$ cat src/rtl/uart_tx_arbiter.sv
// Round-robin arbiter sharing one UART transmitter between NUM_REQ pulse-driven requesters.
// Optional build macro UART_ARB_TIMEOUT_EN adds a tx_busy acknowledge timeout in WAIT_BUSY.
module uart_tx_arbiter #(
  parameter int unsigned NUM_REQ     = 4,
  parameter int unsigned DATA_W      = 8,
  parameter int unsigned ACK_TIMEOUT = 15
) (
  input  logic                       clk,
  input  logic                       rst,
  input  logic [NUM_REQ-1:0]         req_pulse,
  input  logic [NUM_REQ*DATA_W-1:0]  req_data,
  input  logic                       tx_busy,
  output logic                       tx_start,
  output logic [DATA_W-1:0]          tx_data,
  output logic [$clog2(NUM_REQ)-1:0] grant_id,
  output logic [NUM_REQ-1:0]         pending,
  output logic [NUM_REQ-1:0]         overrun,
  output logic                       timeout
);

  localparam int unsigned ID_W  = $clog2(NUM_REQ);
  localparam int unsigned SUM_W = ID_W + 1;

  if (NUM_REQ < 2 || NUM_REQ > 8 || ACK_TIMEOUT < 1) begin : g_param_check
    $error("uart_tx_arbiter: NUM_REQ must be 2..8 and ACK_TIMEOUT at least 1");
  end

  typedef enum logic [1:0] {
    IDLE      = 2'd0,
    START     = 2'd1,
    WAIT_BUSY = 2'd2,
    WAIT_DONE = 2'd3
  } state_t;

  state_t              state, state_d;
  logic [ID_W-1:0]     ptr, ptr_d;
  logic [ID_W-1:0]     sel;
  logic                sel_vld;
  logic [SUM_W-1:0]    rr_idx;
  logic [DATA_W-1:0]   hold [NUM_REQ];
  logic                tx_start_d;
  logic [DATA_W-1:0]   tx_data_d;
  logic [ID_W-1:0]     grant_d;
  logic [NUM_REQ-1:0]  pending_d, overrun_d, grant_clr;

`ifdef UART_ARB_TIMEOUT_EN
  localparam int unsigned CNT_W = $clog2(ACK_TIMEOUT + 1);
  logic [CNT_W-1:0] cnt, cnt_d;
  logic             timeout_d;
`endif

  // First pending requester at or after ptr, wrapping around
  always_comb begin
    sel     = '0;
    sel_vld = 1'b0;
    rr_idx  = '0;
    for (int unsigned k = 0; k < NUM_REQ; k++) begin
      rr_idx = {1'b0, ptr} + SUM_W'(k);
      if (rr_idx >= SUM_W'(NUM_REQ)) begin
        rr_idx = rr_idx - SUM_W'(NUM_REQ);
      end
      if (!sel_vld && pending[rr_idx[ID_W-1:0]]) begin
        sel     = rr_idx[ID_W-1:0];
        sel_vld = 1'b1;
      end
    end
  end

  // Next-state and next-register values
  always_comb begin
    state_d    = state;
    ptr_d      = ptr;
    grant_d    = grant_id;
    tx_data_d  = tx_data;
    tx_start_d = 1'b0;
    grant_clr  = '0;
`ifdef UART_ARB_TIMEOUT_EN
    cnt_d      = cnt;
    timeout_d  = timeout;
`endif

    case (state)
      IDLE: begin
        if (sel_vld) begin
          state_d        = START;
          tx_start_d     = 1'b1;
          grant_d        = sel;
          tx_data_d      = hold[sel];
          grant_clr[sel] = 1'b1;
          ptr_d          = (sel == ID_W'(NUM_REQ - 1)) ? '0 : sel + ID_W'(1);
        end
      end
      START: begin
        state_d = WAIT_BUSY;
`ifdef UART_ARB_TIMEOUT_EN
        cnt_d   = '0;
`endif
      end
      WAIT_BUSY: begin
        if (tx_busy) begin
          state_d = WAIT_DONE;
        end
`ifdef UART_ARB_TIMEOUT_EN
        else if (cnt == CNT_W'(ACK_TIMEOUT - 1)) begin
          // Transmitter never acknowledged: drop this grant and move on
          state_d   = IDLE;
          timeout_d = 1'b1;
        end else begin
          cnt_d = cnt + CNT_W'(1);
        end
`endif
      end
      WAIT_DONE: begin
        if (!tx_busy) begin
          state_d = IDLE;
        end
      end
      default: state_d = IDLE;
    endcase

    // A pulse in the grant cycle re-arms the request instead of counting as overrun
    overrun_d = overrun | (req_pulse & pending & ~grant_clr);
    pending_d = (pending & ~grant_clr) | req_pulse;
  end

  always_ff @(posedge clk or posedge rst) begin
    if (rst) begin
      state    <= IDLE;
      ptr      <= '0;
      grant_id <= '0;
      tx_data  <= '0;
      tx_start <= 1'b0;
      pending  <= '0;
      overrun  <= '0;
    end else begin
      state    <= state_d;
      ptr      <= ptr_d;
      grant_id <= grant_d;
      tx_data  <= tx_data_d;
      tx_start <= tx_start_d;
      pending  <= pending_d;
      overrun  <= overrun_d;
    end
  end

  // Per-requester holding registers, last pulse wins
  always_ff @(posedge clk or posedge rst) begin
    if (rst) begin
      for (int i = 0; i < int'(NUM_REQ); i++) begin
        hold[i] <= '0;
      end
    end else begin
      for (int i = 0; i < int'(NUM_REQ); i++) begin
        if (req_pulse[i]) begin
          hold[i] <= req_data[i*DATA_W +: DATA_W];
        end
      end
    end
  end

`ifdef UART_ARB_TIMEOUT_EN
  always_ff @(posedge clk or posedge rst) begin
    if (rst) begin
      cnt     <= '0;
      timeout <= 1'b0;
    end else begin
      cnt     <= cnt_d;
      timeout <= timeout_d;
    end
  end
`else
  assign timeout = 1'b0;
`endif

endmodule

$ cat config.mk
export PLATFORM = asap7
export DESIGN_NAME = uart_tx_arbiter
export DESIGN_NICKNAME = d
export VERILOG_FILES = /design/src/rtl/uart_tx_arbiter.sv
export SDC_FILE = /design/constraint.sdc
export NUM_CORES = 1
export LEC_CHECK = 0
export BUFFER_PORTS_ARGS = -buffer_cell BUFx2_ASAP7_75t_R
export CELL_PAD_IN_SITES_DETAIL_PLACEMENT = 1
export CELL_PAD_IN_SITES_GLOBAL_PLACEMENT = 1
export CORE_ASPECT_RATIO = 2
export CORE_MARGIN = 0.75
export CORE_UTILIZATION = 40
export CORNER = TC
export CTS_BUF_LIST = BUFx4_ASAP7_75t_R BUFx8_ASAP7_75t_R
export CTS_CLUSTER_DIAMETER = 5
export DETAILED_ROUTE_END_ITERATION = 8
export PLACE_DENSITY = 0.87
export REMOVE_ABC_BUFFERS = 1
export SETUP_SLACK_MARGIN = 20.0
export SLEW_MARGIN = 20
export SYNTH_ARGS = -nofsm -noshare
export SYNTH_HDL_FRONTEND = slang
export SYNTH_SLANG_ARGS = --single-unit
$ cat constraint.sdc
# times in ps, capacitances in fF
create_clock -name clk -period 287 [get_ports clk]
set_clock_uncertainty 20 [all_clocks]
set_input_delay 28.7 -clock clk [delete_from_list [all_inputs] [get_ports clk]]
set_output_delay 28.7 -clock clk [all_outputs]
set_load 0.5 [all_outputs]
==> metrics.yaml, run 1 <==
run_status:
  status: "finished, violations left"
  violations: "negative setup slack"
yosys:
  yosys_warnings: 1
  synth_cell_type_count: 29
  yosysMostFrequentCell: "DFFASRHQNx1"
  seq_area_frac_synth_pct: 53.5
  yosys_most_used_dff: "DFFASRHQNx1"
  yosys_register_bits: 55
  synth_commonest_cells: "DFFASRHQNx1 (55), INVx1 (49), NAND2x1 (42)"
  avgSynthCellArea_sq_um: 0.148
  async_flop_share_pct: 100
  synthTopCellsByArea: "DFFASRHQNx1 (53%), NAND2x1 (9.4%), OA21x2 (8.9%), INVx1 (5.5%), OA211x2 (2.7%)"
  yosysTopAreaCell: "DFFASRHQNx1"
  synthCells: 263
  yosys.area.top_type_share_pct: 53.5
  synth_area_sq_um: 39.0
global_route:
  grt_pass1_vias: 3328
  grt_usage_pct: 9.35
  gr-total-overflow: 0
  grt_pass1_wl_microns: 1520
  grt_max_degree: 39
floorplan:
  die_w_microns: 8.48
  row_count: 51
  ios: 59
  core-area_sq_um: 95.9
  die_h_microns: 15.5
  start_util_pct: 40.7
  dieArea_sq_um: 131
cts:
  clk_pin_slew_worst_paths_ps: 29
  cts_max_level: 2
  numCtsBuffers: 5
  cts.path.max_buffers: 2
  tritoncts: "built"
  clock-sinks: 55
  cts_root_buf: "BUFx4"
  cts_setup_buffers: 0
  clkLatencyLatePin_ps: 59
sta:
  fin_crit_sh_pct: 106
  fin_crit_ps: 305
  maxSlewViolCount: 0
  slew_headroom_pct: 57.7
  hold_viol: 0
  rsz0062_at_grt: "true"
  setup_slack_ps: -17.7
  setup_viol: 17
  tightest_slew_ps: 135
  timing.hold.ws_ps: 1.56
  max_freq_ghz: 3.28
placed_design:
  dp_hpwl_microns: 672
  placedCellCount: 486
  pre_cts_slack_ps: -11.3
  placed_cell_area_sq_um: 49.3
  place_congestion: 0.532
  port_buffers: 57
worst_setup_path:
  reg2regPathDepth: 6
  crit_path_start_kind: "flop"
  crit_type: "flop to flop"
  cp.required_ps: 310
  cp_max_fo: 6
  critPathArrivalTime_ps: 328
  r2r_slack_ps: -18
  reg2reg_to: "tx_data[2]"
  rr_startpoint: "pending[0]"
  endpoint_kind: "flop"
drt:
  drtAntennaViolNets: 0
  wl_microns: 925
  drc: 0
  first_iter_violations: 82
  post_drt_wl_per_cell_microns: 1.59
  first_pass_iters: 4
  vias_per_cell: 5.39
  via_count: 3125
power_and_ir_drop:
  p_per_area_nw_per_um2: 14300
  irDropWorstVdd_uv: 3590
  power.leakage_nw: 39.0
hold_path:
  worstHoldPathCells: 4
  min-delay-start: "req_data[24]"
  holdCritPathClass: "input pin to flop"
  holdPathEnd: "hold[0]"
finish:
  post-route-util_pct: 58.7
  fin_cells: 580
  diodes: 0
  multi_input_area_sq_um: 14.5
  drive_gt1_share_pct: 50.4
  stdcell_area_sq_um: 56.3
  nNetsFinal: 517
  area_growth_syn_to_layout_pct: 44.4
  regArea_sq_um: 20.8
  n_fill_cell: 743
flow_run:
  drv_cap: 0
cells by family after synthesis:
| group | Yosys count | share of synthesized area [%] |
|---|---|---|
| DFF | 55 | 53.5 |
| buffers and inverters | 63 | 9.20 |
| other | 2 | 0.224 |
| and+or+nand+nor | 66 | 15.1 |
| AOI/OAI and AO/OA | 77 | 22.0 |
sequential cells by signal, summed over array words and instances (netlist names):
signal / count
grant_id: 2
hold: 32
overrun: 4
pending: 4
ptr: 2
state: 2
tx_data: 8
tx_start: 1
routing by layer:
layer,vias up,GRT usage (%),routed length (microns)
M2,1746,16.1,271
M6,0,0,0
M1,1208,-,-
M3,130,23.7,580
M4,41,1.38,43
M7,-,0,0
M5,0,2.99,29
power breakdown:
part / switching [mW] / total, mW / internal, mW
clock network: 0.0681 / 0.108 / 0.0395
registers: 0.0286 / 0.294 / 0.266
logic: 0.191 / 0.404 / 0.213
total: 0.287 / 0.806 / 0.518
critical path, cell delays in order, from the launching register on:
cell,delay [ps]
DFFASRHQNx1,84
OR2x2,34
AO21x1,20
OA211x2,50
NOR2x1,25
AO221x1,32
OA22x2,23
what timing repair did:
action,4_1_cts,5_1_grt
hold buffers,86,1
resized for setup,0,0
endpoints found under the setup margin,19,19
hold endpoints to repair,59,1
pin swaps,1,0
layout make-up:
class | count | area share, %
Tap cell | 102 | 5.28
Tie cell | 56 | 4.35
Clock buffer | 6 | 1.09
Inverter | 51 | 4.04
Sequential cell | 55 | 37.0
Multi-Input combinational cell | 143 | 25.7
Timing Repair Buffer | 166 | 22.4
Clock inverter | 1 | 0.129
metrics by stage:
step,total power [mW],TNS [ps]
6_report,0.806,-186
5_1_grt,0.833,-299
4_1_cts,0.806,-173
3_5_place_dp,0.683,-103
3_3_place_gp,0.674,-54.9
2_1_floorplan,0.543,-184
worst max path at each step:
stage / start / slack [ps] / endpoint
3_3_place_gp: pending[0] / -7 / tx_data[1]
3_5_place_dp: pending[0] / -11 / tx_data[1]
6_report: pending[0] / -18 / tx_data[2]
2_1_floorplan: ptr[1] / -26 / tx_data[1]
5_1_grt: pending[0] / -24 / tx_data[2]
4_1_cts: pending[0] / -16 / tx_data[1]
cells in the final DEF, fill, tap and decap left out:
cell type / n
NAND2x1: 42
OA21x2: 34
NAND2x2: 1
BUFx2: 144
OA22x2: 3
AO21x1: 10
AOI22x1: 1
TIEHIx1: 55
NOR2x1: 4
OAI21x1: 6
NOR2x2: 1
AND4x1: 1
DFFASRHQNx1: 55
INVx1: 48
AOI21x1: 4
AO21x2: 1
OR2x2: 9
AND3x1: 1
INVx3: 1
AO221x1: 7
OA211x2: 9
AND2x2: 5
AO221x2: 1
INVx2: 3
BUFx4: 6
BUFx3: 19
BUFx6f: 3
AO22x2: 1
OR3x1: 2
TIELOx1: 1
(Power assumes the default switching activity.)
==> run 2: changes to the inputs <==
--- a/config.mk
+++ b/config.mk
@@ -15,7 +15,7 @@
 export CTS_BUF_LIST = BUFx4_ASAP7_75t_R BUFx8_ASAP7_75t_R
 export CTS_CLUSTER_DIAMETER = 5
 export DETAILED_ROUTE_END_ITERATION = 8
-export PLACE_DENSITY = 0.87
+export PLACE_DENSITY = 0.85
 export REMOVE_ABC_BUFFERS = 1
 export SETUP_SLACK_MARGIN = 20.0
 export SLEW_MARGIN = 20
==> constraint.sdc (replaced) <==
# times in ps, capacitances in fF
create_clock -name clk -period 360 [get_ports clk]
set_clock_uncertainty 20 [all_clocks]
set_input_delay 36 -clock clk [delete_from_list [all_inputs] [get_ports clk]]
set_output_delay 36 -clock clk [all_outputs]
set_load 0.5 [all_outputs]
==> run 2 against run 1 <==
Effect of this change:
- the flow now finishes without violations
- largest power group unchanged
- global-route usage shrank 0.56 points
- highest routed layer unchanged
- final cell count shrank 5.0%
- clock-buffer cell count is the same
==> metrics.yaml, run 2 (synthesis gave the netlist of run 1 again) <==
run_status:
  status: "finished clean"
finish:
  largest_register: "hold"
  area_growth_syn_to_layout_pct: 39.1
  largest_reg_flops: 32
  n_fill_cell: 756
  diodes: 0
  drive_gt1_share_pct: 47.0
  nNetsFinal: 487
  post-route-util_pct: 56.6
  stdcell_area_sq_um: 54.3
  top_regs: "hold: 32 flops, tx_data: 8 flops"
  final_cell_mix: "BUFx2 (132), DFFASRHQNx1 (55), TIEHIx1 (55)"
  final_common_cell: "BUFx2"
sta:
  totalNegativeSetupSlack_ps: 0
  timing.hold.ws_ps: 3.21
  tightest_slew_ps: 141
  maxSlewViolCount: 0
  slew_headroom_pct: 56.1
  hold_viol: 0
  max_freq_ghz: 3.07
  fin_crit_sh_pct: 90.5
  setup_viol: 0
  rsz0062_at_grt: "false"
  fin_crit_ps: 326
floorplan:
  die_h_microns: 15.5
  core-area_sq_um: 95.9
  ios: 59
  die_w_microns: 8.48
  dieArea_sq_um: 131
  row_count: 51
  start_util_pct: 40.7
drt:
  post_drt_wl_per_cell_microns: 1.58
  first_iter_violations: 80
  wl_microns: 871
  first_pass_iters: 4
  vias_per_cell: 5.39
  m2Wirelength_microns: 255
  wl_m3_microns: 521
  drc: 0
  via_count: 2972
  wl_m4_microns: 54
  drtAntennaViolNets: 0
worst_setup_path:
  rr_startpoint: "ptr[1]"
  crit_path_start_kind: "flop"
  startpoint: "ptr[1]"
  reg2reg_to: "tx_data[1]"
  crit_type: "flop to flop"
  r2r_slack_ps: 34
  reg2regPathDepth: 6
  worstSetupEndpoint: "tx_data[1]"
  cp.required_ps: 396
  cp_max_fo: 13
  critPathArrivalTime_ps: 362
  endpoint_kind: "flop"
power_and_ir_drop:
  p_int_uw: 376
  clkPwrFrac_pct: 14.7
  p_per_area_nw_per_um2: 11100
  power.leakage_nw: 35.9
  switching_power_uw: 227
  irDropWorstVdd_uv: 3130
  switching_share_pct: 37.6
  combPwrFrac_pct: 45.5
  pwr-share-seq_pct: 39.7
global_route:
  grt_pass1_vias: 3119
  grt_max_degree: 56
  grt_pass1_wl_microns: 1420
  grt_usage_pct: 8.79
  gr-total-overflow: 0
cts:
  cts_setup_buffers: 0
  cts_max_level: 2
  numCtsBuffers: 5
  cts.path.max_buffers: 2
  clk_pin_slew_worst_paths_ps: 30
  tritoncts: "built"
  cts_root_buf: "BUFx4"
  clock-sinks: 55
  clkLatencyLatePin_ps: 60
placed_design:
  port_buffers: 57
  placed_cell_area_sq_um: 47.3
  place_congestion: 0.530
  dp_hpwl_microns: 618
hold_path:
  holdCritPathClass: "input pin to flop"
flow_run:
  drv_cap: 0
==> run 2: cell types whose count changed in the layout (fill, tap and decap cells not counted) <==
cell,previous run,this run
BUFx6f,3,0
BUFx3,19,1
INVx4,0,1
AO22x1,0,1
BUFx16f,0,2
INVx3,1,0
INVx2,3,4
BUFx2,144,132
==> run 2: layout make-up <==
type,instances,area (sq um),share of cell area (%)
clock inverter,2,0.146,0.269
clock buffer,6,0.612,1.13
multi-input combinational,144,14.6,26.9
tap,102,2.97,5.48
inverter,51,2.27,4.19
tie,56,2.45,4.51
sequential,55,20.8,38.4
timing repair buffer,135,10.4,19.1
==> run 2: layer usage <==
metal	share of wire (%)	global-route usage [%]
M3	60	21.2
M2	29	15.4
M7	0	0
M5	4.6	3.46
M4	6.2	1.91
M6	0	0
==> run 2: critical path: stages, from the launching register on <==
cell and delay, ps:
DFFASRHQNx1 94, OAI21x1 26, AO21x2 31, AO22x2 53, NOR2x1 33, AO221x1 35
OA22x2 26
==> run 2: worst min-delay path by stage <==
stage                     depth (start not counted)  endpoint          from  slack, ps
after floorplan                                   1  state[0]       tx_busy         23
after global placement                            2  state[0]       tx_busy         42
after detailed placement                          2  state[0]       tx_busy         42
after CTS                                         3  hold[11]  req_pulse[2]          4
after global routing                              2  hold[10]  req_pulse[2]          5
final                                             3  hold[10]  req_pulse[2]          3
==> run 2: what timing repair did <==
| item | CTS | global route |
|---|---|---|
| resized for setup | 0 | 0 |
| hold endpoints to repair | 40 | 55 |
| hold buffers | 72 | 3 |
| endpoints found under the setup margin | 3 | 0 |
==> run 2: power groups by stage <==
stage,sequential [mW],clock [mW],combinational [mW]
5_1_grt,0.242,0.0947,0.287
4_1_cts,0.240,0.0905,0.270
6_report,0.239,0.0889,0.275
3_5_place_dp,0.244,0,0.253
2_1_floorplan,0.240,0,0.193
3_3_place_gp,0.243,0,0.248
==> run 2: metrics by stage <==
step	worst slack, ps	power, mW	std cells
after floorplan	47.5	0.433	305
after detailed placement	20.3	0.498	465
final	34.1	0.603	551
after global routing	23.7	0.624	551
after global placement	33.9	0.491	465
after CTS	37.6	0.600	546
==> run 3: changes to the inputs <==
--- a/config.mk
+++ b/config.mk
@@ -8,14 +8,14 @@
 export BUFFER_PORTS_ARGS = -buffer_cell BUFx2_ASAP7_75t_R
 export CELL_PAD_IN_SITES_DETAIL_PLACEMENT = 1
 export CELL_PAD_IN_SITES_GLOBAL_PLACEMENT = 1
-export CORE_ASPECT_RATIO = 2
+export CORE_ASPECT_RATIO = 1.1
 export CORE_MARGIN = 0.75
-export CORE_UTILIZATION = 40
+export CORE_UTILIZATION = 49
 export CORNER = TC
 export CTS_BUF_LIST = BUFx4_ASAP7_75t_R BUFx8_ASAP7_75t_R
 export CTS_CLUSTER_DIAMETER = 5
 export DETAILED_ROUTE_END_ITERATION = 8
-export PLACE_DENSITY = 0.85
+export PLACE_DENSITY = 0.95
 export REMOVE_ABC_BUFFERS = 1
 export SETUP_SLACK_MARGIN = 20.0
 export SLEW_MARGIN = 20
==> run 3 against run 2 <==
Effect of this change:
- routed wire length grew 11%
- total power grew 2.4%
- critical path depth is the same
- register-to-register slack gained 3 ps
- utilization grew 11 points
==> metrics.yaml, run 3 (synthesis gave the netlist of run 1 again) <==
power_and_ir_drop:
  clkPwrFrac_pct: 16.8
  irDropWorstVdd_uv: 3380
  switching_power_uw: 226
  p_per_area_nw_per_um2: 11700
  p_int_uw: 391
  power.leakage_nw: 35.5
  switching_share_pct: 36.6
  pwr-share-seq_pct: 38.8
  combPwrFrac_pct: 44.4
finish:
  diodes: 0
  final_cell_mix: "BUFx2 (125), DFFASRHQNx1 (55), TIEHIx1 (55)"
  nNetsFinal: 480
  largest_register: "hold"
  drive_gt1_share_pct: 46.2
  fin_cells: 510
  n_fill_cell: 639
  largest_reg_flops: 32
  regArea_sq_um: 20.8
  post-route-util_pct: 67.9
  area_growth_syn_to_layout_pct: 35.4
  top_regs: "hold: 32 flops, tx_data: 8 flops"
  final_common_cell: "BUFx2"
  multi_input_area_sq_um: 14.6
drt:
  vias_per_cell: 6.00
  first_iter_violations: 60
  wl_microns: 964
  first_pass_iters: 4
  drtAntennaViolNets: 0
  drc: 0
  via_count: 3060
  post_drt_wl_per_cell_microns: 1.89
sta:
  slew_headroom_pct: 54.1
  totalNegativeSetupSlack_ps: 0
  fin_crit_ps: 323
  setup_viol: 0
  max_freq_ghz: 3.09
  tightest_slew_ps: 147
  rsz0062_at_grt: "false"
  fin_crit_sh_pct: 89.8
  maxSlewViolCount: 0
  hold_viol: 0
floorplan:
  die_h_microns: 10.9
  dieArea_sq_um: 109
  die_w_microns: 10.0
  core-area_sq_um: 77.8
  ios: 59
  start_util_pct: 50.1
  row_count: 34
global_route:
  grt_util_m4_pct: 2.26
  m3_usage_pct: 26.6
  gr-total-overflow: 0
  grt_usage_pct: 11.2
  grtUsagem2_pct: 22.5
  grt_max_degree: 56
  grt-busiest-layer: "M3"
  grt_pass1_vias: 3210
  grt_pass1_wl_microns: 1560
worst_setup_path:
  rr_startpoint: "ptr[1]"
  reg2reg_to: "tx_data[3]"
  crit_top_cell: "OA211x2"
  endpoint_kind: "flop"
  cpPeakStageDelay_ps: 90
  cp.required_ps: 395
  reg2regPathDepth: 6
  crit_type: "flop to flop"
  crit_path_start_kind: "flop"
  worstPathCellList: "OR2x2 -> AO21x1 -> OA211x2 -> NOR2x1 -> OA211x2 -> AO221x2"
  r2r_slack_ps: 37
  worst_path_max_delay_cell: "DFFASRHQNx1"
  critPathArrivalTime_ps: 359
  cp_max_fo: 9
cts:
  cts_setup_buffers: 0
  clkLatencyLatePin_ps: 59
  cts_root_buf: "BUFx4"
  cts_resized: 0
  clock-sinks: 55
  tritoncts: "built"
  cts.path.max_buffers: 2
  cts_max_level: 2
  numCtsBuffers: 5
  clk_pin_slew_worst_paths_ps: 28
flow_run:
  drv_cap: 0
placed_design:
  placedCellCount: 431
  dp_hpwl_microns: 584
  port_buffers: 57
  place_congestion: 0.542
hold_path:
  holdPathEnd: "hold[9]"
  min-delay-start: "req_data[17]"
  holdCritPathClass: "input pin to flop"
  worstHoldPathCells: 5
run_status:
  status: "finished clean"
==> run 3: cell count changes in the layout (fill, tap and decap cells not counted) <==
cell / change
BUFx8: +2
INVx4: -1
BUFx2: -7
BUFx12f: +1
BUFx12: +1
INVx2: -1
BUFx16f: -2
==> run 3: layer usage <==
metal  vias up  wire length (microns)
M1        1138                      -
M2        1679                    308
M3         203                    558
M4          40                     72
M5           0                     24
M6           0                      0
M7           -                      0
==> run 3: what timing repair did <==
action                                  CTS  global route
hold buffers                             65             3
hold endpoints to repair                 39            16
endpoints found under the setup margin    0             5
==> run 3: final cells by class <==
type / count / share of cell area, %
inverters: 51 / 4.31
repair buffers: 128 / 18.4
flip-flops and latches: 55 / 39.5
multi-input cells: 144 / 27.7
tie cells: 56 / 4.64
clock buffers: 8 / 1.82
well taps: 68 / 3.75
==> run 3: worst max path at each step <==
stage / start / to / slack, ps / cells after the start
floorplan: ptr[1] / tx_data[1] / 47 / 6
global placement: ptr[1] / tx_data[2] / 34 / 6
detailed placement: ptr[1] / tx_data[1] / 22 / 6
CTS: ptr[1] / tx_data[1] / 22 / 6
global route: ptr[1] / tx_data[3] / 30 / 6
finish: ptr[1] / tx_data[3] / 37 / 6
==> run 3: worst max-delay path: cells and delay by family, from the launching register on <==
family             cells  cell delay (ps)
DFF                    1               90
and+or+nand+nor        2               63
AOI/OAI and AO/OA      4              145
==> run 3: power groups by stage <==
stage | Clock [mW] | Sequential (mW) | Combinational (mW)
finish | 0.103 | 0.240 | 0.274
global route | 0.108 | 0.242 | 0.289
CTS | 0.103 | 0.239 | 0.266
detailed placement | 0 | 0.244 | 0.253
global placement | 0 | 0.242 | 0.246
floorplan | 0 | 0.240 | 0.193
==> run 3: per-stage QoR <==
stage               setup WS [ps]  power (mW)  area, sq um  hold slack (ps)
global placement             33.7       0.488         46.3             41.6
floorplan                    47.5       0.433         40.0             23.2
CTS                          22.4       0.608         52.0            0.158
detailed placement           22.1       0.497         46.3             43.0
global route                 29.7       0.638         52.8             1.07
finish                       36.7       0.617         52.8            0.190
